`config.mk`:
```
export PLATFORM = ihp-sg13g2
export DESIGN_NAME = pipelined_adder_flat
export DESIGN_NICKNAME = d
export VERILOG_FILES = /design/src/rtl/adder_pkg.sv /design/src/rtl/pipelined_adder_if.sv /design/src/rtl/adder_slice.sv /design/src/rtl/pipelined_adder.sv /design/src/flat_wrapper.sv
export SDC_FILE = /design/constraint.sdc
export NUM_CORES = 1
export LEC_CHECK = 0
export ABC_CLOCK_PERIOD_IN_PS = 1900
export BUFFER_PORTS_ARGS = -buffer_cell sg13g2_buf_4
export CELL_PAD_IN_SITES_DETAIL_PLACEMENT = 1
export CELL_PAD_IN_SITES_GLOBAL_PLACEMENT = 1
export CORE_MARGIN = 20
export CORE_UTILIZATION = 40
export DETAILED_ROUTE_END_ITERATION = 16
export PLACE_DENSITY_LB_ADDON = 0.1
export SETUP_SLACK_MARGIN = 0.05
export SLEW_MARGIN = 15
export SYNTH_ARGS = -nofsm -noshare
export SYNTH_HDL_FRONTEND = slang
export SYNTH_SLANG_ARGS = --single-unit
```
`constraint.sdc`:
```
create_clock -name clk -period 1.9 [get_ports clk]
set_input_delay 0 -clock clk [delete_from_list [all_inputs] [get_ports clk]]
set_output_delay 0 -clock clk [all_outputs]
set_load 0.01 [all_outputs]
```
`src/rtl/adder_pkg.sv`:
```
// Shared types and helpers for the pipelined adder: operation encoding,
// saturation constants and a width-generic reference model of one beat.
package adder_pkg;

    typedef enum logic [1:0] {
        OP_ADD  = 2'b00,
        OP_SUB  = 2'b01,
        OP_SADD = 2'b10,
        OP_SSUB = 2'b11
    } op_e;

    // Widest operand the reference model can represent.
    localparam int MAX_W = 128;

    typedef logic [MAX_W-1:0] wide_t;

    typedef struct packed {
        wide_t y;
        logic  carry;
        logic  ovf;
    } result_t;

    function automatic logic is_sub(input op_e op);
        return (op == OP_SUB) || (op == OP_SSUB);
    endfunction

    function automatic logic is_sat(input op_e op);
        return (op == OP_SADD) || (op == OP_SSUB);
    endfunction

    // Low 'width' bits set.
    function automatic wide_t width_mask(input int width);
        if (width >= MAX_W) begin
            return '1;
        end
        return (wide_t'(1) << width) - wide_t'(1);
    endfunction

    // Signed minimum when sign is set, signed maximum otherwise.
    function automatic wide_t sat_value(input logic sign, input int width);
        wide_t min_v;
        min_v = wide_t'(1) << (width - 1);
        return sign ? min_v : (min_v - wide_t'(1));
    endfunction

    // One complete add/subtract on 'width'-bit operands, no pipelining.
    function automatic result_t ref_add(input wide_t a, input wide_t b,
                                        input op_e op, input int width);
        result_t          r;
        wide_t            m;
        wide_t            msb_m;
        wide_t            am_v;
        wide_t            bb;
        wide_t            raw;
        logic [MAX_W:0]   s;
        logic             c;
        logic             a_msb;
        logic             b_msb;
        logic             r_msb;
        logic             ovf;
        m     = width_mask(width);
        msb_m = wide_t'(1) << (width - 1);
        am_v  = a & m;
        bb    = (is_sub(op) ? ~b : b) & m;
        s     = {1'b0, am_v} + {1'b0, bb} + (MAX_W+1)'(is_sub(op));
        raw   = s[MAX_W-1:0] & m;
        c     = |(s & ((MAX_W+1)'(1) << width));
        a_msb = |(am_v & msb_m);
        b_msb = |(bb & msb_m);
        r_msb = |(raw & msb_m);
        ovf   = (a_msb == b_msb) && (r_msb != a_msb);
        r.y     = (is_sat(op) && ovf) ? sat_value(a_msb, width) : raw;
        r.carry = is_sub(op) ? ~c : c;
        r.ovf   = ovf;
        return r;
    endfunction

endpackage

```
`src/rtl/pipelined_adder_if.sv`:
```
// Streaming operand/result bus of the pipelined adder. The producer/consumer
// side uses the master modport, the adder itself uses the slave modport.
interface pipelined_adder_if
    import adder_pkg::*;
#(
    parameter int WIDTH = 32
);
    logic             in_valid;
    logic             in_ready;
    logic [WIDTH-1:0] in_a;
    logic [WIDTH-1:0] in_b;
    op_e              in_op;
    logic             out_valid;
    logic             out_ready;
    logic [WIDTH-1:0] out_y;
    logic             out_carry;
    logic             out_ovf;

    modport master (
        output in_valid, in_a, in_b, in_op, out_ready,
        input  in_ready, out_valid, out_y, out_carry, out_ovf
    );

    modport slave (
        input  in_valid, in_a, in_b, in_op, out_ready,
        output in_ready, out_valid, out_y, out_carry, out_ovf
    );
endinterface

```
`src/rtl/adder_slice.sv`:
```
// One pipeline stage: adds its WIDTH/STAGES-bit slice of the conditioned
// operands with the carry from the previous stage, and forwards operands,
// partial sum, carry and op downstream behind a valid/ready register.
module adder_slice
    import adder_pkg::*;
#(
    parameter int WIDTH  = 32,
    parameter int STAGES = 2,
    parameter int IDX    = 0
) (
    input  logic             clk,
    input  logic             rst_n,
    input  logic             up_valid,
    output logic             up_ready,
    input  logic [WIDTH-1:0] up_a,
    input  logic [WIDTH-1:0] up_b,
    input  logic [WIDTH-1:0] up_sum,
    input  logic             up_carry,
    input  op_e              up_op,
    output logic             dn_valid,
    input  logic             dn_ready,
    output logic [WIDTH-1:0] dn_a,
    output logic [WIDTH-1:0] dn_b,
    output logic [WIDTH-1:0] dn_sum,
    output logic             dn_carry,
    output op_e              dn_op
);
    localparam int S  = WIDTH / STAGES;
    localparam int LO = IDX * S;

    logic             valid_reg;
    logic [WIDTH-1:0] a_reg;
    logic [WIDTH-1:0] b_reg;
    logic [WIDTH-1:0] sum_reg;
    logic             carry_reg;
    op_e              op_reg;

    logic [S:0]       slice_sum;
    logic [WIDTH-1:0] sum_next;

    // Slice bits of the partial sum are still zero upstream, so OR-ing the
    // new slice in places it without disturbing the lower, finished slices.
    always_comb begin
        slice_sum = {1'b0, up_a[LO +: S]} + {1'b0, up_b[LO +: S]} + {{S{1'b0}}, up_carry};
        sum_next  = up_sum | (WIDTH'(slice_sum[S-1:0]) << LO);
    end

    // An empty stage or one whose contents leave this cycle can take a beat.
    assign up_ready = !valid_reg || dn_ready;

    // Stage register: load on transfer, hold while stalled, drop on reset.
    always_ff @(posedge clk) begin
        if (!rst_n) begin
            valid_reg <= 1'b0;
            a_reg     <= '0;
            b_reg     <= '0;
            sum_reg   <= '0;
            carry_reg <= 1'b0;
            op_reg    <= OP_ADD;
        end else if (up_ready) begin
            valid_reg <= up_valid;
            if (up_valid) begin
                a_reg     <= up_a;
                b_reg     <= up_b;
                sum_reg   <= sum_next;
                carry_reg <= slice_sum[S];
                op_reg    <= up_op;
            end
        end
    end

    assign dn_valid = valid_reg;
    assign dn_a     = a_reg;
    assign dn_b     = b_reg;
    assign dn_sum   = sum_reg;
    assign dn_carry = carry_reg;
    assign dn_op    = op_reg;
endmodule

```
`src/rtl/pipelined_adder.sv`:
```
// Pipelined WIDTH-bit add/subtract with optional signed saturation. The carry
// chain is split across STAGES registered slices; latency equals STAGES and a
// new beat can be accepted every cycle.
module pipelined_adder
    import adder_pkg::*;
#(
    parameter int WIDTH  = 32,
    parameter int STAGES = 2
) (
    input  logic                clk,
    input  logic                rst_n,
    pipelined_adder_if.slave    bus
);
    if (STAGES < 1 || STAGES > 4 || (WIDTH % STAGES) != 0 || WIDTH > MAX_W) begin : g_bad_params
        $error("pipelined_adder: WIDTH must divide by STAGES and STAGES must be 1..4");
    end

    // Index 0 is the conditioned input; index k+1 is the output of stage k.
    logic             stg_valid [0:STAGES];
    logic             stg_ready [0:STAGES];
    logic [WIDTH-1:0] stg_a     [0:STAGES];
    logic [WIDTH-1:0] stg_b     [0:STAGES];
    logic [WIDTH-1:0] stg_sum   [0:STAGES];
    logic             stg_carry [0:STAGES];
    op_e              stg_op    [0:STAGES];

    // Subtraction is a + ~b + 1, so conditioning happens before stage 0.
    always_comb begin
        stg_valid[0] = bus.in_valid;
        stg_a[0]     = bus.in_a;
        stg_b[0]     = is_sub(bus.in_op) ? ~bus.in_b : bus.in_b;
        stg_sum[0]   = '0;
        stg_carry[0] = is_sub(bus.in_op);
        stg_op[0]    = bus.in_op;
    end

    assign bus.in_ready      = stg_ready[0];
    assign stg_ready[STAGES] = bus.out_ready;

    for (genvar gi = 0; gi < STAGES; gi++) begin : g_stage
        adder_slice #(
            .WIDTH  (WIDTH),
            .STAGES (STAGES),
            .IDX    (gi)
        ) u_slice (
            .clk      (clk),
            .rst_n    (rst_n),
            .up_valid (stg_valid[gi]),
            .up_ready (stg_ready[gi]),
            .up_a     (stg_a[gi]),
            .up_b     (stg_b[gi]),
            .up_sum   (stg_sum[gi]),
            .up_carry (stg_carry[gi]),
            .up_op    (stg_op[gi]),
            .dn_valid (stg_valid[gi+1]),
            .dn_ready (stg_ready[gi+1]),
            .dn_a     (stg_a[gi+1]),
            .dn_b     (stg_b[gi+1]),
            .dn_sum   (stg_sum[gi+1]),
            .dn_carry (stg_carry[gi+1]),
            .dn_op    (stg_op[gi+1])
        );
    end

    logic             a_msb;
    logic             b_msb;
    logic             raw_msb;
    logic             ovf;
    logic [WIDTH-1:0] sat_y;

    // Flags and saturation from the fully summed last-stage register. The
    // overflow direction follows operand A's sign, since both effective
    // operands share that sign whenever overflow occurs.
    always_comb begin
        a_msb   = stg_a[STAGES][WIDTH-1];
        b_msb   = stg_b[STAGES][WIDTH-1];
        raw_msb = stg_sum[STAGES][WIDTH-1];
        ovf     = (a_msb == b_msb) && (raw_msb != a_msb);
        sat_y   = {a_msb, {(WIDTH-1){~a_msb}}};
    end

    assign bus.out_valid = stg_valid[STAGES];
    assign bus.out_y     = (is_sat(stg_op[STAGES]) && ovf) ? sat_y : stg_sum[STAGES];
    assign bus.out_carry = is_sub(stg_op[STAGES]) ? ~stg_carry[STAGES] : stg_carry[STAGES];
    assign bus.out_ovf   = ovf;

    logic [WIDTH-1:0] orig_b;
    result_t          model_res;

    // Undo the conditioning to recover the caller's operand B, then run the
    // unpipelined reference on the beat currently presented at the output.
    always_comb begin
        orig_b    = is_sub(stg_op[STAGES]) ? ~stg_b[STAGES] : stg_b[STAGES];
        model_res = ref_add(wide_t'(stg_a[STAGES]), wide_t'(orig_b), stg_op[STAGES], WIDTH);
    end

    a_result_matches_model: assert property (@(posedge clk) disable iff (!rst_n)
        bus.out_valid |-> (model_res == {wide_t'(bus.out_y), bus.out_carry, bus.out_ovf}));
endmodule

```
`src/flat_wrapper.sv`:
```
// flat-port wrapper written by rule: the top's interface ports become plain ports
module pipelined_adder_flat import adder_pkg::*;
#(
    parameter int WIDTH  = 32,
    parameter int STAGES = 2
)
  (clk, rst_n, bus_in_valid, bus_in_a, bus_in_b, bus_in_op, bus_out_ready, bus_in_ready, bus_out_valid, bus_out_y, bus_out_carry, bus_out_ovf);
  pipelined_adder_if #(.WIDTH(WIDTH)) bus_i ();
  input  logic clk;
  input  logic rst_n;
  input wire logic [$bits(bus_i.in_valid)-1:0] bus_in_valid;
  input wire logic [$bits(bus_i.in_a)-1:0] bus_in_a;
  input wire logic [$bits(bus_i.in_b)-1:0] bus_in_b;
  input wire logic [$bits(bus_i.in_op)-1:0] bus_in_op;
  input wire logic [$bits(bus_i.out_ready)-1:0] bus_out_ready;
  output wire logic [$bits(bus_i.in_ready)-1:0] bus_in_ready;
  output wire logic [$bits(bus_i.out_valid)-1:0] bus_out_valid;
  output wire logic [$bits(bus_i.out_y)-1:0] bus_out_y;
  output wire logic [$bits(bus_i.out_carry)-1:0] bus_out_carry;
  output wire logic [$bits(bus_i.out_ovf)-1:0] bus_out_ovf;
  assign bus_i.in_valid = bus_in_valid;
  assign bus_i.in_a = bus_in_a;
  assign bus_i.in_b = bus_in_b;
  assign bus_i.in_op = bus_in_op;
  assign bus_i.out_ready = bus_out_ready;
  assign bus_in_ready = bus_i.in_ready;
  assign bus_out_valid = bus_i.out_valid;
  assign bus_out_y = bus_i.out_y;
  assign bus_out_carry = bus_i.out_carry;
  assign bus_out_ovf = bus_i.out_ovf;
  pipelined_adder #(.WIDTH(WIDTH), .STAGES(STAGES)) u_core (.clk(clk), .rst_n(rst_n), .bus(bus_i));
endmodule
```
`ihp-sg13g2_excerpts/config.mk`:
```
# Excerpt of ihp-sg13g2/config.mk
# A value set with ?= is a default, which the design's own settings replace.
export DONT_USE_CELLS += \
sg13g2_lgcp_1 \
sg13g2_sighold \
sg13g2_slgcp_1 \
sg13g2_dfrbp_2
export CORE_MARGIN ?= 17.5
export PLACE_DENSITY ?= 0.65
export MIN_ROUTING_LAYER    ?= Metal2
export MAX_ROUTING_LAYER    ?= Metal5
```
`ihp-sg13g2_excerpts/tech.lef`:
```
# Excerpt of ihp-sg13g2/lef/sg13g2_tech.lef
LAYER Metal2
  TYPE ROUTING ;
  DIRECTION VERTICAL ;
  PITCH 0.48 ;
  WIDTH 0.20 ;
END Metal2
LAYER Metal3
  TYPE ROUTING ;
  DIRECTION HORIZONTAL ;
  PITCH 0.42 ;
  WIDTH 0.20 ;
END Metal3
LAYER Metal4
  TYPE ROUTING ;
  DIRECTION VERTICAL ;
  PITCH 0.48 ;
  WIDTH 0.20 ;
END Metal4
LAYER Metal5
  TYPE ROUTING ;
  DIRECTION HORIZONTAL ;
  PITCH 0.42 ;
  WIDTH 0.20 ;
END Metal5
# Excerpt of ihp-sg13g2/lef/sg13g2_stdcell.lef
SITE CoreSite
  CLASS CORE ;
  SIZE 0.48 BY 3.78 ;
END CoreSite
```
`ihp-sg13g2_excerpts/setRC.tcl`:
```
# Excerpt of ihp-sg13g2/setRC.tcl
# kohm/um and pF/um, for estimates until the routed wires are extracted.
set_layer_rc -layer Metal2 -resistance 2.53519E-03 -capacitance 1.69121E-04
set_layer_rc -layer Metal3 -resistance 1.54329E-03 -capacitance 1.82832E-04
set_layer_rc -layer Metal4 -resistance 6.31424E-04 -capacitance 1.66454E-04
set_layer_rc -layer Metal5 -resistance 6.84051E-04 -capacitance 8.57431E-05
set_wire_rc -signal -resistance 2.07259E-03 -capacitance 1.73072E-04
set_wire_rc -clock -resistance 2.48603E-03 -capacitance 1.44812E-04
```
`ihp-sg13g2_excerpts/cells.lib`:
```
/* Parts of the Liberty data used for synthesis and timing (excerpt, values as in the source). It
   holds, for a selection of cell families, the type with the most total area after synthesis (run
   1). Some cells of the worst setup path after layout (run 1) are included. Some of that path's
   arcs have their delay table, in full. Where several tables fit an arc's edges, the slowest sets
   its delay; tables that set no delay on this path are left out. The other tables are samples, cut
   to their first index points. Everything else is left out. */
/* ihp-sg13g2/lib/sg13g2_stdcell_typ_1p20V_25C.lib */
library (sg13g2_stdcell_typ_1p20V_25C) {
  delay_model : table_lookup;
  capacitive_load_unit (1,pf);
  leakage_power_unit : "1pW";
  time_unit : "1ns";
  voltage_unit : "1V";
  nom_temperature : 25;
  nom_voltage : 1.2;
  operating_conditions (sg13g2_stdcell_typ_1p20V_25C) {
    process : 1;
    temperature : 25;
    voltage : 1.2;
  }
  lu_table_template (TIMING_DELAY_7x7ds1) {
    variable_1 : input_net_transition;
    variable_2 : total_output_net_capacitance;
  }
  power_lut_template (passive_POWER_7x1ds1) {
    variable_1 : input_transition_time;
  }
  cell (sg13g2_a21oi_1) {
    area : 9.072;
    cell_leakage_power : 114.477;
    pin (Y) {
      direction : "output";
      function : "!((A1*A2)+B1)";
    }
    pin (A1) {
      direction : "input";
      capacitance : 0.00301392;
      rise_capacitance : 0.00298592;
      fall_capacitance : 0.00304192;
    }
    pin (A2) {
      direction : "input";
      capacitance : 0.00304949;
      rise_capacitance : 0.00309582;
      fall_capacitance : 0.00300316;
    }
    pin (B1) {
      direction : "input";
      capacitance : 0.00287829;
      rise_capacitance : 0.0029488;
      fall_capacitance : 0.00280779;
    }
  }
  cell (sg13g2_a221oi_1) {
    area : 14.5152;
    pin (Y) {
      direction : "output";
      function : "!((A1*A2)+(B1*B2)+C1)";
      timing () {
        related_pin : "A2";
        timing_sense : negative_unate;
        timing_type : combinational;
        when : "(A1 * B1 * !B2 * !C1)";
        cell_rise (TIMING_DELAY_7x7ds1) {
          index_1 ("0.0186, 0.0966, 0.174, 0.3294, 0.6408, 1.263, 2.5074");
          index_2 ("0.001, 0.0234, 0.039, 0.0648, 0.108, 0.18, 0.3");
          values ( \
            "0.118621, 0.318279, 0.455509, 0.682144, 1.06126, 1.69295, 2.74547", \
            "0.148888, 0.349803, 0.48724, 0.714417, 1.09371, 1.72585, 2.77782", \
            "0.16945, 0.373222, 0.510878, 0.738071, 1.11769, 1.74922, 2.80309", \
            "0.200227, 0.415539, 0.554807, 0.782205, 1.16219, 1.79458, 2.84683", \
            "0.241427, 0.486626, 0.633852, 0.867223, 1.24912, 1.88153, 2.93511", \
            "0.2868, 0.592015, 0.759565, 1.01333, 1.41199, 2.05194, 3.10514", \
            "0.339234, 0.742133, 0.949066, 1.24206, 1.68704, 2.36914, 3.44898" \
          );
        }
      }
    }
    pin (A1) {
      direction : "input";
      capacitance : 0.00296655;
      rise_capacitance : 0.00294125;
      fall_capacitance : 0.00299185;
    }
    pin (A2) {
      direction : "input";
      capacitance : 0.00300247;
      rise_capacitance : 0.00305076;
      fall_capacitance : 0.00295419;
    }
    pin (B1) {
      direction : "input";
      capacitance : 0.00292453;
      rise_capacitance : 0.00291621;
      fall_capacitance : 0.00293285;
    }
    pin (B2) {
      direction : "input";
      capacitance : 0.00302059;
      rise_capacitance : 0.00308525;
      fall_capacitance : 0.00295594;
    }
    pin (C1) {
      direction : "input";
      capacitance : 0.0028559;
      rise_capacitance : 0.00293337;
      fall_capacitance : 0.00277843;
    }
  }
  cell (sg13g2_dfrbpq_1) {
    area : 48.9888;
    cell_leakage_power : 510.516;
    pin (Q) {
      direction : "output";
      function : "IQ";
    }
    pin (CLK) {
      direction : "input";
      capacitance : 0.00276968;
      rise_capacitance : 0.00296935;
      fall_capacitance : 0.00253673;
      internal_power () {
        rise_power (passive_POWER_7x1ds1) {
          index_1 ("0.0186, 0.0966");
          values ( \
            "0.0110468, 0.0106605" \
          );
        }
      }
    }
    pin (D) {
      direction : "input";
      capacitance : 0.00141962;
      rise_capacitance : 0.00140953;
      fall_capacitance : 0.00142972;
    }
    pin (RESET_B) {
      direction : "input";
      capacitance : 0.00508666;
      rise_capacitance : 0.00509659;
      fall_capacitance : 0.00507838;
    }
    ff (IQ,IQN) {
      clear : "RESET_B'";
      clocked_on : "CLK";
      next_state : "D";
    }
  }
  cell (sg13g2_nand2_1) {
    area : 7.2576;
    cell_leakage_power : 81.2456;
    pin (Y) {
      direction : "output";
      function : "!(A*B)";
    }
    pin (A) {
      direction : "input";
      capacitance : 0.00288593;
      rise_capacitance : 0.00292764;
      fall_capacitance : 0.00284422;
    }
    pin (B) {
      direction : "input";
      capacitance : 0.00297812;
      rise_capacitance : 0.00309603;
      fall_capacitance : 0.0028602;
    }
  }
  cell (sg13g2_nor4_2) {
    area : 21.7728;
    pin (Y) {
      direction : "output";
      function : "!(A+B+C+D)";
      timing () {
        related_pin : "D";
        timing_sense : negative_unate;
        timing_type : combinational;
        cell_fall (TIMING_DELAY_7x7ds1) {
          index_1 ("0.0186, 0.0966, 0.174, 0.3294, 0.6408, 1.263, 2.5074");
          index_2 ("0.001, 0.0468, 0.078, 0.1296, 0.216, 0.36, 0.6");
          values ( \
            "0.023581, 0.0761434, 0.110627, 0.167645, 0.263054, 0.422073, 0.687013", \
            "0.047281, 0.122949, 0.160202, 0.218223, 0.313635, 0.47254, 0.737584", \
            "0.0596324, 0.158041, 0.201597, 0.26487, 0.362754, 0.521926, 0.786741", \
            "0.0744208, 0.210536, 0.266184, 0.342578, 0.452531, 0.618445, 0.884084", \
            "0.0919074, 0.287068, 0.363486, 0.464605, 0.601624, 0.793689, 1.07719", \
            "0.108219, 0.390456, 0.50106, 0.640738, 0.827229, 1.07294, 1.41183", \
            "0.114653, 0.515168, 0.6792, 0.885989, 1.14629, 1.48738, 1.93068" \
          );
        }
      }
    }
    pin (A) {
      direction : "input";
      capacitance : 0.00575888;
      rise_capacitance : 0.00569235;
      fall_capacitance : 0.0058254;
    }
    pin (B) {
      direction : "input";
      capacitance : 0.00571716;
      rise_capacitance : 0.00569981;
      fall_capacitance : 0.0057345;
    }
    pin (C) {
      direction : "input";
      capacitance : 0.00567206;
      rise_capacitance : 0.00570015;
      fall_capacitance : 0.00564397;
    }
    pin (D) {
      direction : "input";
      capacitance : 0.00553397;
      rise_capacitance : 0.00571868;
      fall_capacitance : 0.00534926;
    }
  }
  cell (sg13g2_or4_1) {
    area : 14.5152;
    pin (X) {
      direction : "output";
      function : "(A+B+C+D)";
      timing () {
        related_pin : "D";
        timing_sense : positive_unate;
        timing_type : combinational;
        cell_fall (TIMING_DELAY_7x7ds1) {
          index_1 ("0.0186, 0.0966, 0.174, 0.3294, 0.6408, 1.263, 2.5074");
          index_2 ("0.001, 0.0234, 0.039, 0.0648, 0.108, 0.18, 0.3");
          values ( \
            "0.140717, 0.227439, 0.269335, 0.331066, 0.429531, 0.590212, 0.856676", \
            "0.166576, 0.253652, 0.295168, 0.357419, 0.455544, 0.61642, 0.883114", \
            "0.190548, 0.278023, 0.319844, 0.382225, 0.48088, 0.641735, 0.908405", \
            "0.228767, 0.317814, 0.359922, 0.422907, 0.522306, 0.683671, 0.950641", \
            "0.28448, 0.377771, 0.420189, 0.482628, 0.582711, 0.744735, 1.0125", \
            "0.356484, 0.462667, 0.506908, 0.571073, 0.669032, 0.830473, 1.09893", \
            "0.458188, 0.582065, 0.629707, 0.696459, 0.79715, 0.960207, 1.22607" \
          );
        }
      }
    }
    pin (A) {
      direction : "input";
      capacitance : 0.00258785;
      rise_capacitance : 0.00260102;
      fall_capacitance : 0.00257468;
    }
    pin (B) {
      direction : "input";
      capacitance : 0.00249715;
      rise_capacitance : 0.00253225;
      fall_capacitance : 0.00246206;
    }
    pin (C) {
      direction : "input";
      capacitance : 0.00246439;
      rise_capacitance : 0.00251537;
      fall_capacitance : 0.00241342;
    }
    pin (D) {
      direction : "input";
      capacitance : 0.00238229;
      rise_capacitance : 0.00248657;
      fall_capacitance : 0.00227801;
    }
  }
  cell (sg13g2_xnor2_1) {
    area : 14.5152;
    cell_leakage_power : 194.767;
    pin (Y) {
      direction : "output";
      function : "!(A^B)";
    }
    pin (A) {
      direction : "input";
      capacitance : 0.00562179;
      rise_capacitance : 0.00565498;
      fall_capacitance : 0.0055886;
    }
    pin (B) {
      direction : "input";
      capacitance : 0.00508831;
      rise_capacitance : 0.00510961;
      fall_capacitance : 0.00506701;
    }
  }
}
```
# Yosys cells after proc, flatten, opt, wreduce, memory -nomap -nowiden
# Index checks and enable logic that the tools add are counted.
[classes]
addsub = 4
n_eq_ne = 7
n_mux = 3
bitwise_logic = 4
n_reduce_logical = 11
[op_table]
columns = ["op", "count"]
rows = [
  ["two-way mux 32 bit", 2],
  ["adder 16 x 16 -> 17 bit", 2],
  ["adder 17 x 1 -> 17 bit", 2],
  ["NOT 32 bit", 1],
  ["bitwise OR 16 x 32 -> 32 bit", 1],
  ["== test 2 bit (second input constant)", 3],
  ["logical OR 1 bit", 5],
  ["== test 2 x 1 -> 1 bit (second input constant)", 2],
  ["AND reduction 2 bit", 2],
  ["logical AND 1 bit", 2],
  ["logical NOT 1 bit", 2],
  ["NOT 1 bit", 2],
  ["== test 1 bit", 1],
  ["two-way mux 1 bit", 1],
  ["inequality test 1 bit", 1],
]
[totals]
ff_bits = 184
wordCells = 41

# Depth between registers and ports, before layout
# Gate-level depths: netlist (run 1).
[logic_depth]
word_depth = 5
ltp_mapped = 13
ltp_nobuf = 11

# Cells and area by module
# From an unflattened synthesis (run 1), not the netlist that was laid out.
[unflattened]
cells_unflattened = 1120
hier_area_um2 = 20143.9
[by_module_without_submodules]
columns = ["mod", "instances", "cells_each", "area_per_inst_um2"]
rows = [
  ["adder_slice (u_core.g_stage[1].u_slice)", 1, 490, 9443.8],
  ["adder_slice (u_core.g_stage[0].u_slice)", 1, 478, 9171.7],
  ["pipelined_adder", 1, 152, 1528.4],
]

# Least setup slack after synthesis (run 1)
# No wires, ideal clock.
[synth_timing]
path_kind = "register to register"
start = "register u_core.g_stage[0].u_slice.carry_reg"
end = "register u_core.g_stage[1].u_slice.sum_reg[31]"
setup_ns = 0.121
arrival_time_ns = 1.585
required_time_ns = 1.779
path_slack_ns = 0.193
path_stages_with_launch = 13
path_buffers = 1
synth_period_minus_slack_ns = 1.707
path_cell_list = "dfrbpq_1 a21o_1 a21o_1 a221oi_1 nor4_1 a221oi_1 o21ai_1 and3_1 buf_1 a221oi_1 nor2_1 nand4_1 nand3_1"
[synth_between]
elab_chain_cells = 2
[synth_rtl]
columns = ["item", "line", "rtl"]
rows = [
  ["start: declaration", "adder_slice.sv:35", "logic carry_reg;"],
  ["start signal: assignment", "adder_slice.sv:66", "carry_reg <= slice_sum[S];"],
  ["adder 17 x 1 -> 17 bit", "adder_slice.sv:44", "slice_sum = {1'b0, up_a[LO +: S]} + {1'b0, up_b[LO +: S]} + {{S{1'b0}}, up_carry};"],
  ["bitwise OR 16 x 32 -> 32 bit", "adder_slice.sv:45", "sum_next = up_sum | (WIDTH'(slice_sum[S-1:0]) << LO);"],
  ["end signal: assignment", "adder_slice.sv:65", "sum_reg <= sum_next;"],
  ["end: declaration", "adder_slice.sv:34", "logic [WIDTH-1:0] sum_reg;"],
]
# No other way between the ends.
# A chain may end at the register's enable or synchronous reset.

# Final worst setup path (run 1)
# Same ends and word-level chain as after synthesis.

# Cells and area after synthesis (run 1), for the excerpt's cell types
[synth_cells_by_type]
columns = ["lib_cell", "count", "area_um2"]
rows = [
  ["dfrbpq_1", 90, 4409.0],
  ["nand2_1", 163, 1183.0],
  ["a21oi_1", 128, 1161.2],
  ["xnor2_1", 46, 667.7],
  ["a221oi_1", 15, 217.7],
  ["or4_1", 3, 43.5],
  ["types not in the excerpt (27)", 398, 3833.5],
  ["total", 843, 11515.7],
]

# Cell delays on the worst setup path of the routed design (run 1)
# Extracted parasitics: loads include the wires, and delays are computed at the effective capacitance, not at the whole load.
[layout_path_start]
path_kind = "register to register"
launch_clk_at_ns = 0.2986
[layout_path_arcs]
columns = ["lib_cell", "arc", "edges", "wire_delay_in_ns", "input_transition_ns", "fanout", "output_load_pF", "arc_delay_ns", "out_arrival_ns"]
rows = [
  ["dfrbpq_1", "CLK to Q", "rise to fall", 0.0000, 0.0297, 3, 0.0125, 0.1877, 0.4863],
  ["or2_1", "A to X", "fall to fall", 0.0001, 0.0467, 2, 0.0090, 0.1264, 0.6129],
  ["a21o_1", "A2 to X", "fall to fall", 0.0000, 0.0441, 2, 0.0082, 0.1314, 0.7444],
  ["a221oi_1", "B2 to Y", "fall to rise", 0.0001, 0.0412, 2, 0.0111, 0.2058, 0.9503],
  ["nor4_2", "D to Y", "rise to fall", 0.0001, 0.1992, 2, 0.0136, 0.0907, 1.0411],
  ["a221oi_1", "A2 to Y", "fall to rise", 0.0003, 0.0616, 1, 0.0033, 0.1561, 1.1975],
  ["buf_2", "A to X", "rise to rise", 0.0000, 0.1120, 3, 0.0139, 0.1184, 1.3159],
  ["o21ai_1", "A1 to Y", "rise to fall", 0.0002, 0.0419, 1, 0.0030, 0.0631, 1.3791],
  ["and3_1", "B to X", "fall to fall", 0.0000, 0.0471, 2, 0.0086, 0.0989, 1.4780],
  ["buf_1", "A to X", "fall to fall", 0.0000, 0.0382, 1, 0.0072, 0.0762, 1.5542],
  ["a221oi_1", "C1 to Y", "fall to rise", 0.0001, 0.0317, 1, 0.0037, 0.0859, 1.6403],
  ["nor2_1", "B to Y", "rise to fall", 0.0000, 0.1168, 1, 0.0045, 0.0590, 1.6993],
  ["buf_2", "A to X", "fall to fall", 0.0000, 0.0386, 4, 0.0251, 0.1025, 1.8018],
  ["or4_1", "D to X", "fall to fall", 0.0007, 0.0506, 1, 0.0040, 0.1629, 1.9654],
  ["nand3_1", "B to Y", "fall to rise", 0.0000, 0.0458, 1, 0.0020, 0.0423, 2.0078],
]
[layout_capture]
arrival_time_ns = 2.0078
required_time_ns = 2.0858
path_slack_ns = 0.0780

==> results of run 1 <==
## layer usage
metal | wire, um | GRT usage | share of wire | vias up
Metal2 | 13640 | 0.1893 | 0.53 | 2595
Metal3 | 11790 | 0.1333 | 0.46 | 36
Metal1 | - | - | - | 3361
Metal5 | 10 | 0 | 0.00039 | -
Metal4 | 215 | 0.001005 | 0.0084 | 2
## sequential cells by signal, indices dropped and copies added, names as in the netlist
name / flops
u_core.g_stage.u_slice.dn_a: 17
u_core.g_stage.u_slice.dn_b: 17
u_core.g_stage.u_slice.dn_carry: 2
u_core.g_stage.u_slice.dn_valid: 2
u_core.g_stage.u_slice.dn_sum: 48
u_core.g_stage.u_slice.dn_op: 4
## how the worst max path moves through the flow
stage	startpoint	to	slack, ps	cells after the start
floorplan	u_core.g_stage[0].u_slice.dn_carry$_SDFFE_PN0P_	u_core.g_stage[1].u_slice.dn_sum[31]$_SDFFE_PN0P_	190	12
global placement	bus_in_a[1]	u_core.g_stage[0].u_slice.dn_carry$_SDFFE_PN0P_	2	12
detailed placement	bus_in_a[0]	u_core.g_stage[0].u_slice.dn_carry$_SDFFE_PN0P_	-50	12
CTS	u_core.g_stage[0].u_slice.dn_b[16]$_SDFFE_PN0P_	u_core.g_stage[1].u_slice.dn_sum[30]$_SDFFE_PN0P_	60	12
global route	u_core.g_stage[0].u_slice.dn_a[21]$_SDFFE_PN0P_	u_core.g_stage[1].u_slice.dn_sum[31]$_SDFFE_PN0P_	-30	15
finish	u_core.g_stage[0].u_slice.dn_carry$_SDFFE_PN0P_	u_core.g_stage[1].u_slice.dn_sum[31]$_SDFFE_PN0P_	80	14
## what timing repair did
item / CTS / global route
setup endpoints to repair: 4 / 7
hold endpoints to repair: 39 / 1
pin swaps: 2 / 23
setup buffers: 1 / 12
resized for setup: 1 / 8
cloned: 0 / 0
hold buffers: 36 / 1
## cells in the mapped netlist
master | count | share of area
nor2b_1 | 17 | 0.013
a21o_1 | 28 | 0.031
dfrbpq_1 | 90 | 0.38
tiehi | 1 | 0.00063
buf_4 | 3 | 0.0038
or4_1 | 3 | 0.0038
or3_1 | 6 | 0.0066
xnor2_1 | 46 | 0.058
buf_8 | 5 | 0.010
buf_16 | 1 | 0.0039
nor4_1 | 1 | 0.00095
o21ai_1 | 37 | 0.029
nand3b_1 | 8 | 0.0088
a21oi_2 | 1 | 0.0013
and4_1 | 1 | 0.0013
nand4_1 | 6 | 0.0057
mux2_1 | 4 | 0.0063
xor2_1 | 35 | 0.044
buf_1 | 57 | 0.036
a22oi_1 | 9 | 0.0085
nand2_1 | 163 | 0.10
a221oi_1 | 15 | 0.019
nand2b_1 | 22 | 0.017
a21oi_1 | 128 | 0.10
nand3_1 | 17 | 0.013
or2_1 | 8 | 0.0063
and2_1 | 12 | 0.0095
and3_1 | 6 | 0.0066
inv_1 | 36 | 0.017
buf_2 | 3 | 0.0024
nor2_1 | 62 | 0.039
nor3_1 | 11 | 0.0087
nand2b_2 | 1 | 0.0013
## power by group
part	total (uW)	switching [uW]	internal, uW
combinational	811	410	401
clock	1860	591	1270
sequential	2770	56.2	2710
## logic make-up (layout without fill, tap and decap cells)
| kind of cell | count (synthesis) | count (layout) | share of synthesized area |
|---|---|---|---|
| AND/OR/NAND/NOR | 344 | 344 | 0.2453 |
| AO/OA/AOI/OAI | 218 | 218 | 0.1895 |
| buffers and inverters | 105 | 310 | 0.07327 |
| flip-flops | 90 | 90 | 0.3829 |
| XOR/XNOR | 81 | 81 | 0.1021 |
| multiplexers | 4 | 4 | 0.006302 |
| other | 1 | 90 | 0.0006302 |
## layout make-up
class	instances	share of cell area
clock buffer	17	0.04903
clock inverter	6	0.002137
inverter	36	0.01282
multi-input combinational	647	0.4107
sequential	90	0.2890
tie	90	0.04274
timing repair buffer	251	0.1936
## metrics by stage
| step | total power, uW | cells |
|---|---|---|
| 5_1_grt | 5673 | 1137 |
| 3_5_place_dp | 3548 | 1064 |
| 2_1_floorplan | 3271 | 932 |
| 6_report | 5442 | 1137 |
| 3_3_place_gp | 3530 | 1064 |
| 4_1_cts | 5477 | 1124 |
## worst reg2reg max path: cells and delay by family, from the launching register on
| kind | cells | stage delay, ps |
|---|---|---|
| AOI/OAI and AO/OA | 5 | 650 |
| and+or+nand+nor | 6 | 580 |
| buffers and inverters | 3 | 300 |
| DFF | 1 | 190 |
==> flow_summary.ini, run 1 <==
[worst_setup_path]
crit_buf_inv = 3
worstPathRequired_ps = 2090
slowest_stage = a221oi_1
regToRegSetupSlack_ps = 80
critPathMaxFanout = 4
r2r_cells = 14
startpoint_type = flip-flop
cp_top_family = compound AO/OA/AOI/OAI gates
r2r-start = u_core.g_stage[0].u_slice.dn_carry$_SDFFE_PN0P_
cp_cell_sequence = or2_1 > a21o_1 > a221oi_1 > nor4_2 > a221oi_1 > buf_2 > o21ai_1 > and3_1 > buf_1 > a221oi_1 > nor2_1 > buf_2 > or4_1 > nand3_1
r2r-end = u_core.g_stage[1].u_slice.dn_sum[31]$_SDFFE_PN0P_
critical-path-max-stage-delay_ps = 210
worstPathArrival_ps = 2010
crit_top_cell = a221oi_1
end_kind = flip-flop
crit_type = flip-flop to flip-flop

[floorplan]
design.portCount = 106
taps = 0
fp.dieH_um = 209.7
rows = 44
start_util = 0.4086
die_w_um = 209.7
dieArea_mm2 = 0.04396
core_area_mm2 = 0.02818

[placement]
portBuffers = 105
dpl_worst_slack_ps = -54.69
placed_area_mm2 = 0.01377
place.gp.congestion = 0.5514
detailed_place_hpwl_mm = 20.55

[sta]
setup_tns_ps = 0
relSlewSlack = 0.8675
hold_viol_final = 0
rsz0062_at_grt = true
fanout_violations = 1
period_share = 0.9590
setup-violations-final = 0
fin_skew_ps = 14.60
whs_ps = 27.93
max_freq_mhz = 548.8
fin_crit_ps = 1822
setup_ws_ps = 77.99
slew_viol_final = 0
tightestPinTransition_ps = 332.2

[grt]
grt_pass1_wl_mm = 41.08
antenna_found_initial = 0
grt_pass1_vias = 6601
grtUsageTotal = 0.07945
grt-ovfl-total = 0
grt_max_degree = 17

[cells_and_area]
final_common_cell = nand2_1
layout-drive-gt1-share = 0.1275
final_cell_mix = 163 x nand2_1, 127 x a21oi_1, 105 x buf_4, 95 x buf_1, 90 x tiehi
nFillCells = 2008
multiInputGateArea_mm2 = 0.006276
nNetsFinal = 1203
seq_area_mm2 = 0.004416
antenna_cells = 0
syn_to_final_growth_pct = 32.71
final_util = 0.5423
final_area_mm2 = 0.01528

[route]
route.detailed.drc = 0
drtAntennaViolNets = 0
drt_wl_total_mm = 25.66
viasPerCell = 5.272
dr.pass1.iters = 4
first_iter_violations = 201
routed-via-count = 5994
wl_per_cell_um = 22.57

[worst_hold_path]
min-delay-start = bus_in_a[15]
hold_path_end = u_core.g_stage[0].u_slice.dn_carry$_SDFFE_PN0P_
min_delay_path_depth = 3
hold_path_class = input pin to flip-flop

[synthesis]
ys_warn_count = 1
syn_inst = 843
synth.distinct_cells = 33
seq_area_frac_synth = 0.3829
synthesis.area_mm2 = 0.01152
ys_ff_latch = 90
syn_area_per_cell_um2 = 13.66

[power_and_ir_drop]
vdd_ir_drop_max_mv = 6.582
power_density_mw_per_mm2 = 356.1
p_leak_uw = 0.7890

[status]
violations = fanout limit
status = complete, but fails checks

[cts]
cts_root_buf = buf_8
cts_tree = built
path_clk_slew_ps = 30
clk_latency_ps = 310
cts.sinks = 90
cts_buffers = 17
cts_buffer_depth = 2
clock_tree.htree_level_count = 4

[flow_run]
maxCapViolCount = 0
Note: power is estimated with default switching activity, not from simulation.
==> inputs of run 2 (changes only) <==
--- a/config.mk
+++ b/config.mk
@@ -11,8 +11,10 @@
 export CELL_PAD_IN_SITES_GLOBAL_PLACEMENT = 1
 export CORE_MARGIN = 20
 export CORE_UTILIZATION = 40
+export CTS_CLUSTER_DIAMETER = 100
 export DETAILED_ROUTE_END_ITERATION = 16
 export PLACE_DENSITY_LB_ADDON = 0.1
+export REMOVE_ABC_BUFFERS = 1
 export SETUP_SLACK_MARGIN = 0.05
 export SLEW_MARGIN = 15
 export SYNTH_ARGS = -nofsm -noshare
==> flow_summary.ini, run 2 (same netlist as run 1, synthesis figures left out) <==
[status]
status = complete, but fails checks
violations = fanout limit

[route]
dr.pass1.iters = 4
drt_wl_total_mm = 25.20
first_iter_violations = 211
wl_per_cell_um = 22.58
route.detailed.drc = 0
drtAntennaViolNets = 0
viasPerCell = 5.370
routed-via-count = 5993

[sta]
rsz0062_at_grt = false
tightestPinTransition_ps = 345.4
setup-violations-final = 0
period_share = 0.9295
whs_ps = 16.33
fin_skew_ps = 9.629
fanout_violations = 1
max_freq_mhz = 566.2
slew_viol_final = 0
hold_viol_final = 0
setup_tns_ps = 0
relSlewSlack = 0.8622
fin_crit_ps = 1766

[placement]
detailed_place_hpwl_mm = 20.24
portBuffers = 105
place.gp.congestion = 0.5362
dpl.cell_count = 1054

[worst_setup_path]
crit_top_cell = o21ai_1
worstPathArrival_ps = 1930
regToRegSetupSlack_ps = 130
critPathMaxFanout = 4
crit_type = flip-flop to flip-flop
cp_cell_sequence = a21o_1 > a21o_1 > a221oi_1 > nor4_2 > a221oi_1 > buf_2 > o21ai_1 > and3_2 > o21ai_1 > and3_1 > o21ai_1 > a21oi_1
critical-path-max-stage-delay_ps = 190
r2r_cells = 12
crit_start = u_core.g_stage[0].u_slice.dn_b[16]$_SDFFE_PN0P_
startpoint_type = flip-flop
end_kind = flip-flop
r2r-end = u_core.g_stage[1].u_slice.dn_sum[30]$_SDFFE_PN0P_
r2r-start = u_core.g_stage[0].u_slice.dn_b[16]$_SDFFE_PN0P_
worstPathRequired_ps = 2070
slowest_stage = dfrbpq_2

[cells_and_area]
multiInputGateArea_mm2 = 0.006278
antenna_cells = 0
final_common_cell = nand2_1
seq_area_mm2 = 0.004411
syn_to_final_growth_pct = 31.21
largest_reg_flops = 48
final_cell_mix = 162 x nand2_1, 128 x a21oi_1, 106 x buf_4, 90 x tiehi, 89 x dfrbpq_1
layout-drive-gt1-share = 0.1254
nNetsFinal = 1182
nFillCells = 1978
final_cells = 1116

[cts]
cts_root_buf = buf_8
cts_buffer_depth = 2
cts.sinks = 90
clk_latency_ps = 300
path_clk_slew_ps = 30
cts_tree = built
cts_buffers = 17
clock_tree.htree_level_count = 4

[power_and_ir_drop]
pwr-share-clk = 0.343
p_seq_frac = 0.511
pwr-share-comb = 0.145
total_power_uw = 5419
p_leak_uw = 0.8084
power_density_mw_per_mm2 = 358.6
vdd_ir_drop_max_mv = 27.83
p_sw_frac = 0.1927
p_sw_uw = 1044
intPower_uw = 4374

[worst_hold_path]
min-delay-start = bus_in_a[0]
min_delay_path_depth = 4
hold_path_class = input pin to flip-flop
hold_path_end = u_core.g_stage[0].u_slice.dn_sum[0]$_SDFFE_PN0P_

[floorplan]
start_util = 0.4086
taps = 0
rows = 44
dieArea_mm2 = 0.04396
fp.dieH_um = 209.7
die_w_um = 209.7
core_area_mm2 = 0.02818
design.portCount = 106

[grt]
grt_max_degree = 17
grtUsageTotal = 0.07819
grt-ovfl-total = 0
grt_pass1_vias = 6608
grt_pass1_wl_mm = 41.08
antenna_found_initial = 0

[flow_run]
maxCapViolCount = 0
run 2: cell count changes in the layout (fill, tap and decap cells not counted), moves of 3 or more:
| cell | previous run | this run |
|---|---|---|
| buf_1 | 95 | 78 |
| buf_2 | 13 | 9 |
| dfrbpq_1 | 86 | 89 |
| dfrbpq_2 | 4 | 1 |
run 2: per-stage QoR:
| step | utilization | setup slack (ps) | cell area [um2] |
|---|---|---|---|
| 3_3_place_gp | 0.4856 | 53.27 | 13680 |
| 3_5_place_dp | 0.4856 | 4.560 | 13680 |
| 5_1_grt | 0.5362 | 11.79 | 15110 |
| 6_report | 0.5362 | 133.9 | 15110 |
| 4_1_cts | 0.5353 | 51.36 | 15080 |
| 2_1_floorplan | - | 118.7 | 11510 |
run 2: worst max-delay path: cells and delay by family (launching register included):
kind,cells,cell delay (ps)
and+or+nand+nor,3,360
buffers and inverters,1,130
AOI/OAI and AO/OA,8,970
DFF,1,190
run 2: repair_timing:
action	in CTS	in global routing
hold buffers	37	0
pin swaps	1	5
setup buffers	0	2
hold endpoints to repair	38	0
resized for setup	2	4
endpoints found under the setup margin	4	20
run 2: layout make-up:
class / instances / share of cell area
clock buffer: 17 / 0.04959
sequential: 90 / 0.2919
inverter: 36 / 0.01297
timing repair buffer: 230 / 0.1847
tie: 90 / 0.04323
clock inverter: 6 / 0.002161
multi-input combinational: 647 / 0.4155
run 2: metal layers:
| layer | share of wire | wire, um | vias up | track usage |
|---|---|---|---|---|
| Metal5 | 0.0012 | 30 | - | 0 |
| Metal4 | 0.0077 | 195 | 2 | 0 |
| Metal3 | 0.42 | 10530 | 37 | 0.1196 |
| Metal2 | 0.57 | 14450 | 2638 | 0.2023 |
| Metal1 | - | - | 3316 | - |
run 2: power groups by stage:
| stage | sequential, uW | combinational, uW | clock [uW] |
|---|---|---|---|
| after floorplan | 2770 | 441 | 0 |
| after global placement | 2790 | 729 | 0 |
| after detailed placement | 2790 | 740 | 0 |
| after CTS | 2770 | 792 | 1900 |
| after global routing | 2780 | 885 | 1960 |
| final | 2770 | 788 | 1860 |
run 2: how the worst max path moves through the flow:
stage	endpoint	depth (start not counted)
after floorplan	u_core.g_stage[0].u_slice.dn_sum[13]$_SDFFE_PN0P_	5
after global placement	u_core.g_stage[1].u_slice.dn_sum[31]$_SDFFE_PN0P_	11
after detailed placement	u_core.g_stage[0].u_slice.dn_sum[13]$_SDFFE_PN0P_	14
after CTS	u_core.g_stage[1].u_slice.dn_sum[31]$_SDFFE_PN0P_	11
after global routing	u_core.g_stage[1].u_slice.dn_sum[31]$_SDFFE_PN0P_	12
final	u_core.g_stage[1].u_slice.dn_sum[30]$_SDFFE_PN0P_	12
==> inputs of run 3 (changes only) <==
--- a/config.mk
+++ b/config.mk
@@ -10,7 +10,7 @@
 export CELL_PAD_IN_SITES_DETAIL_PLACEMENT = 1
 export CELL_PAD_IN_SITES_GLOBAL_PLACEMENT = 1
 export CORE_MARGIN = 20
-export CORE_UTILIZATION = 40
+export CORE_UTILIZATION = 45
 export CTS_CLUSTER_DIAMETER = 100
 export DETAILED_ROUTE_END_ITERATION = 16
 export PLACE_DENSITY_LB_ADDON = 0.1
==> flow_summary.ini, run 3 (same netlist as run 1, synthesis figures left out) <==
[sta]
setup-violations-final = 0
relSlewSlack = 0.8564
fanout_violations = 1
whs_ps = 10.63
fin_crit_ps = 1771
hold_viol_final = 0
slew_viol_final = 0
rsz0062_at_grt = true
period_share = 0.9319
tightestPinTransition_ps = 360.0
max_freq_mhz = 564.8
fin_skew_ps = 5.938

[worst_setup_path]
endpoint = u_core.g_stage[1].u_slice.dn_sum[28]$_SDFFE_PN0P_
r2r-end = u_core.g_stage[1].u_slice.dn_sum[28]$_SDFFE_PN0P_
slowest_stage = dfrbpq_2
r2r_cells = 13
crit_type = flip-flop to flip-flop
crit_start = u_core.g_stage[0].u_slice.dn_b[16]$_SDFFE_PN0P_
cp_cell_sequence = a21o_1 > a21o_1 > a221oi_1 > nor4_2 > a221oi_1 > buf_2 > buf_1 > o21ai_1 > buf_2 > o21ai_1 > xnor2_1 > mux2_1 > nor2_1
critPathMaxFanout = 3
regToRegSetupSlack_ps = 130
end_kind = flip-flop
worstPathRequired_ps = 2070
startpoint_type = flip-flop
r2r-start = u_core.g_stage[0].u_slice.dn_b[16]$_SDFFE_PN0P_
worstPathArrival_ps = 1940
critical-path-max-stage-delay_ps = 190

[floorplan]
rows = 41
taps = 0
dieArea_mm2 = 0.03999
design.portCount = 106
start_util = 0.4663
core_area_mm2 = 0.02470
die_w_um = 200.0
fp.dieH_um = 200.0

[cts]
path_clk_slew_ps = 30
clock_tree.htree_level_count = 4
cts_tree = built
cts_buffers = 17
clk_latency_ps = 300
cts_root_buf = buf_8
cts_buffer_depth = 2
cts.sinks = 90

[cells_and_area]
final_cells = 1117
nFillCells = 1761
syn_to_final_growth_pct = 31.46
antenna_cells = 0
final_common_cell = nand2_1
largest_reg_flops = 48
final_cell_mix = 162 x nand2_1, 127 x a21oi_1, 107 x buf_4, 90 x tiehi, 87 x dfrbpq_1
nNetsFinal = 1183
layout-drive-gt1-share = 0.1271

[status]
violations = fanout limit
status = complete, but fails checks

[placement]
detailed_place_hpwl_mm = 21.81
portBuffers = 105
place.gp.congestion = 0.5308
dpl.cell_count = 1051

[route]
route.detailed.drc = 0
drtAntennaViolNets = 0
first_iter_violations = 270
viasPerCell = 5.612
wl_per_cell_um = 24.31
dr.pass1.iters = 4
drt_wl_total_mm = 27.15
routed-via-count = 6269

[grt]
grt_max_degree = 17
grtUsageTotal = 0.09183
grt_pass1_vias = 6519
grt_pass1_wl_mm = 43.20
grt-ovfl-total = 0
antenna_found_initial = 0

[power_and_ir_drop]
power_density_mw_per_mm2 = 359.3
total_power_uw = 5439
p_leak_uw = 0.5716
vdd_ir_drop_max_mv = 5.487

[worst_hold_path]
hold_path_class = input pin to flip-flop

[flow_run]
maxCapViolCount = 0
==> run 3: power by group <==
| group | switching (uW) | internal [uW] |
|---|---|---|
| clock | 589 | 1270 |
| combinational | 413 | 396 |
| sequential | 59.3 | 2710 |
| total | 1060 | 4380 |
==> run 3: worst max-delay path, delay by kind of cell (launching register included) <==
kind | cells | cell delay (ps)
DFF | 1 | 190
muxes | 1 | 120
AOI/OAI and AO/OA | 6 | 810
xor gates and xnor gates | 1 | 90
buffers and inverters | 3 | 290
and+or+nand+nor | 2 | 150
==> run 3: area by class of cell <==
class / instances / area [um2] / share of cell area
multi-input cells: 647 / 6280 / 0.4148
clock inverters: 6 / 32.66 / 0.002157
tie cells: 90 / 653.2 / 0.04314
inverters: 36 / 196.0 / 0.01294
clock buffers: 17 / 749.3 / 0.04950
repair buffers: 231 / 2814 / 0.1859
flip-flops and latches: 90 / 4414 / 0.2916
==> run 3: how the worst min path moves through the flow <==
stage | start | endpoint | depth (start not counted)
3_3_place_gp | bus_in_a[30] | u_core.g_stage[0].u_slice.dn_a[30]$_SDFFE_PN0P_ | 3
5_1_grt | bus_out_ready | u_core.g_stage[1].u_slice.dn_valid$_SDFFE_PN0P_ | 4
6_report | bus_out_ready | u_core.g_stage[1].u_slice.dn_valid$_SDFFE_PN0P_ | 4
3_5_place_dp | bus_in_a[26] | u_core.g_stage[0].u_slice.dn_a[26]$_SDFFE_PN0P_ | 3
2_1_floorplan | rst_n | u_core.g_stage[1].u_slice.dn_valid$_SDFFE_PN0P_ | 2
4_1_cts | bus_in_a[15] | u_core.g_stage[0].u_slice.dn_carry$_SDFFE_PN0P_ | 3
==> run 3: metal layers <==
| metal | wire length [um] | global-route usage | share of wire | up-vias |
|---|---|---|---|---|
| Metal3 | 10490 | 0.1258 | 0.39 | 132 |
| Metal2 | 15880 | 0.2553 | 0.58 | 2807 |
| Metal4 | 782 | 0.001119 | 0.029 | 0 |
| Metal1 | - | - | - | 3330 |
| Metal5 | 0 | 0 | 0 | - |
==> run 3: through the flow <==
| stage | setup slack [ps] | instance area, um2 | utilization | setup TNS (ps) |
|---|---|---|---|---|
| 6_report | 129.4 | 15140 | 0.6130 | 0 |
| 5_1_grt | -28.62 | 15140 | 0.6130 | -81.54 |
| 4_1_cts | 52.64 | 15070 | 0.6103 | 0 |
| 3_5_place_dp | -105.8 | 13700 | 0.5545 | -249.5 |
| 3_3_place_gp | -3.601 | 13700 | 0.5545 | -3.601 |
| 2_1_floorplan | 118.7 | 11510 | - | 0 |
==> run 3: repair_timing <==
| item | in CTS | in global routing |
|---|---|---|
| endpoints found under the hold margin | 36 | 0 |
| endpoints found under the setup margin | 5 | 5 |
| pin swaps | 2 | 18 |
| setup buffers | 1 | 7 |
| resized for setup | 3 | 6 |
| hold buffers | 35 | 0 |
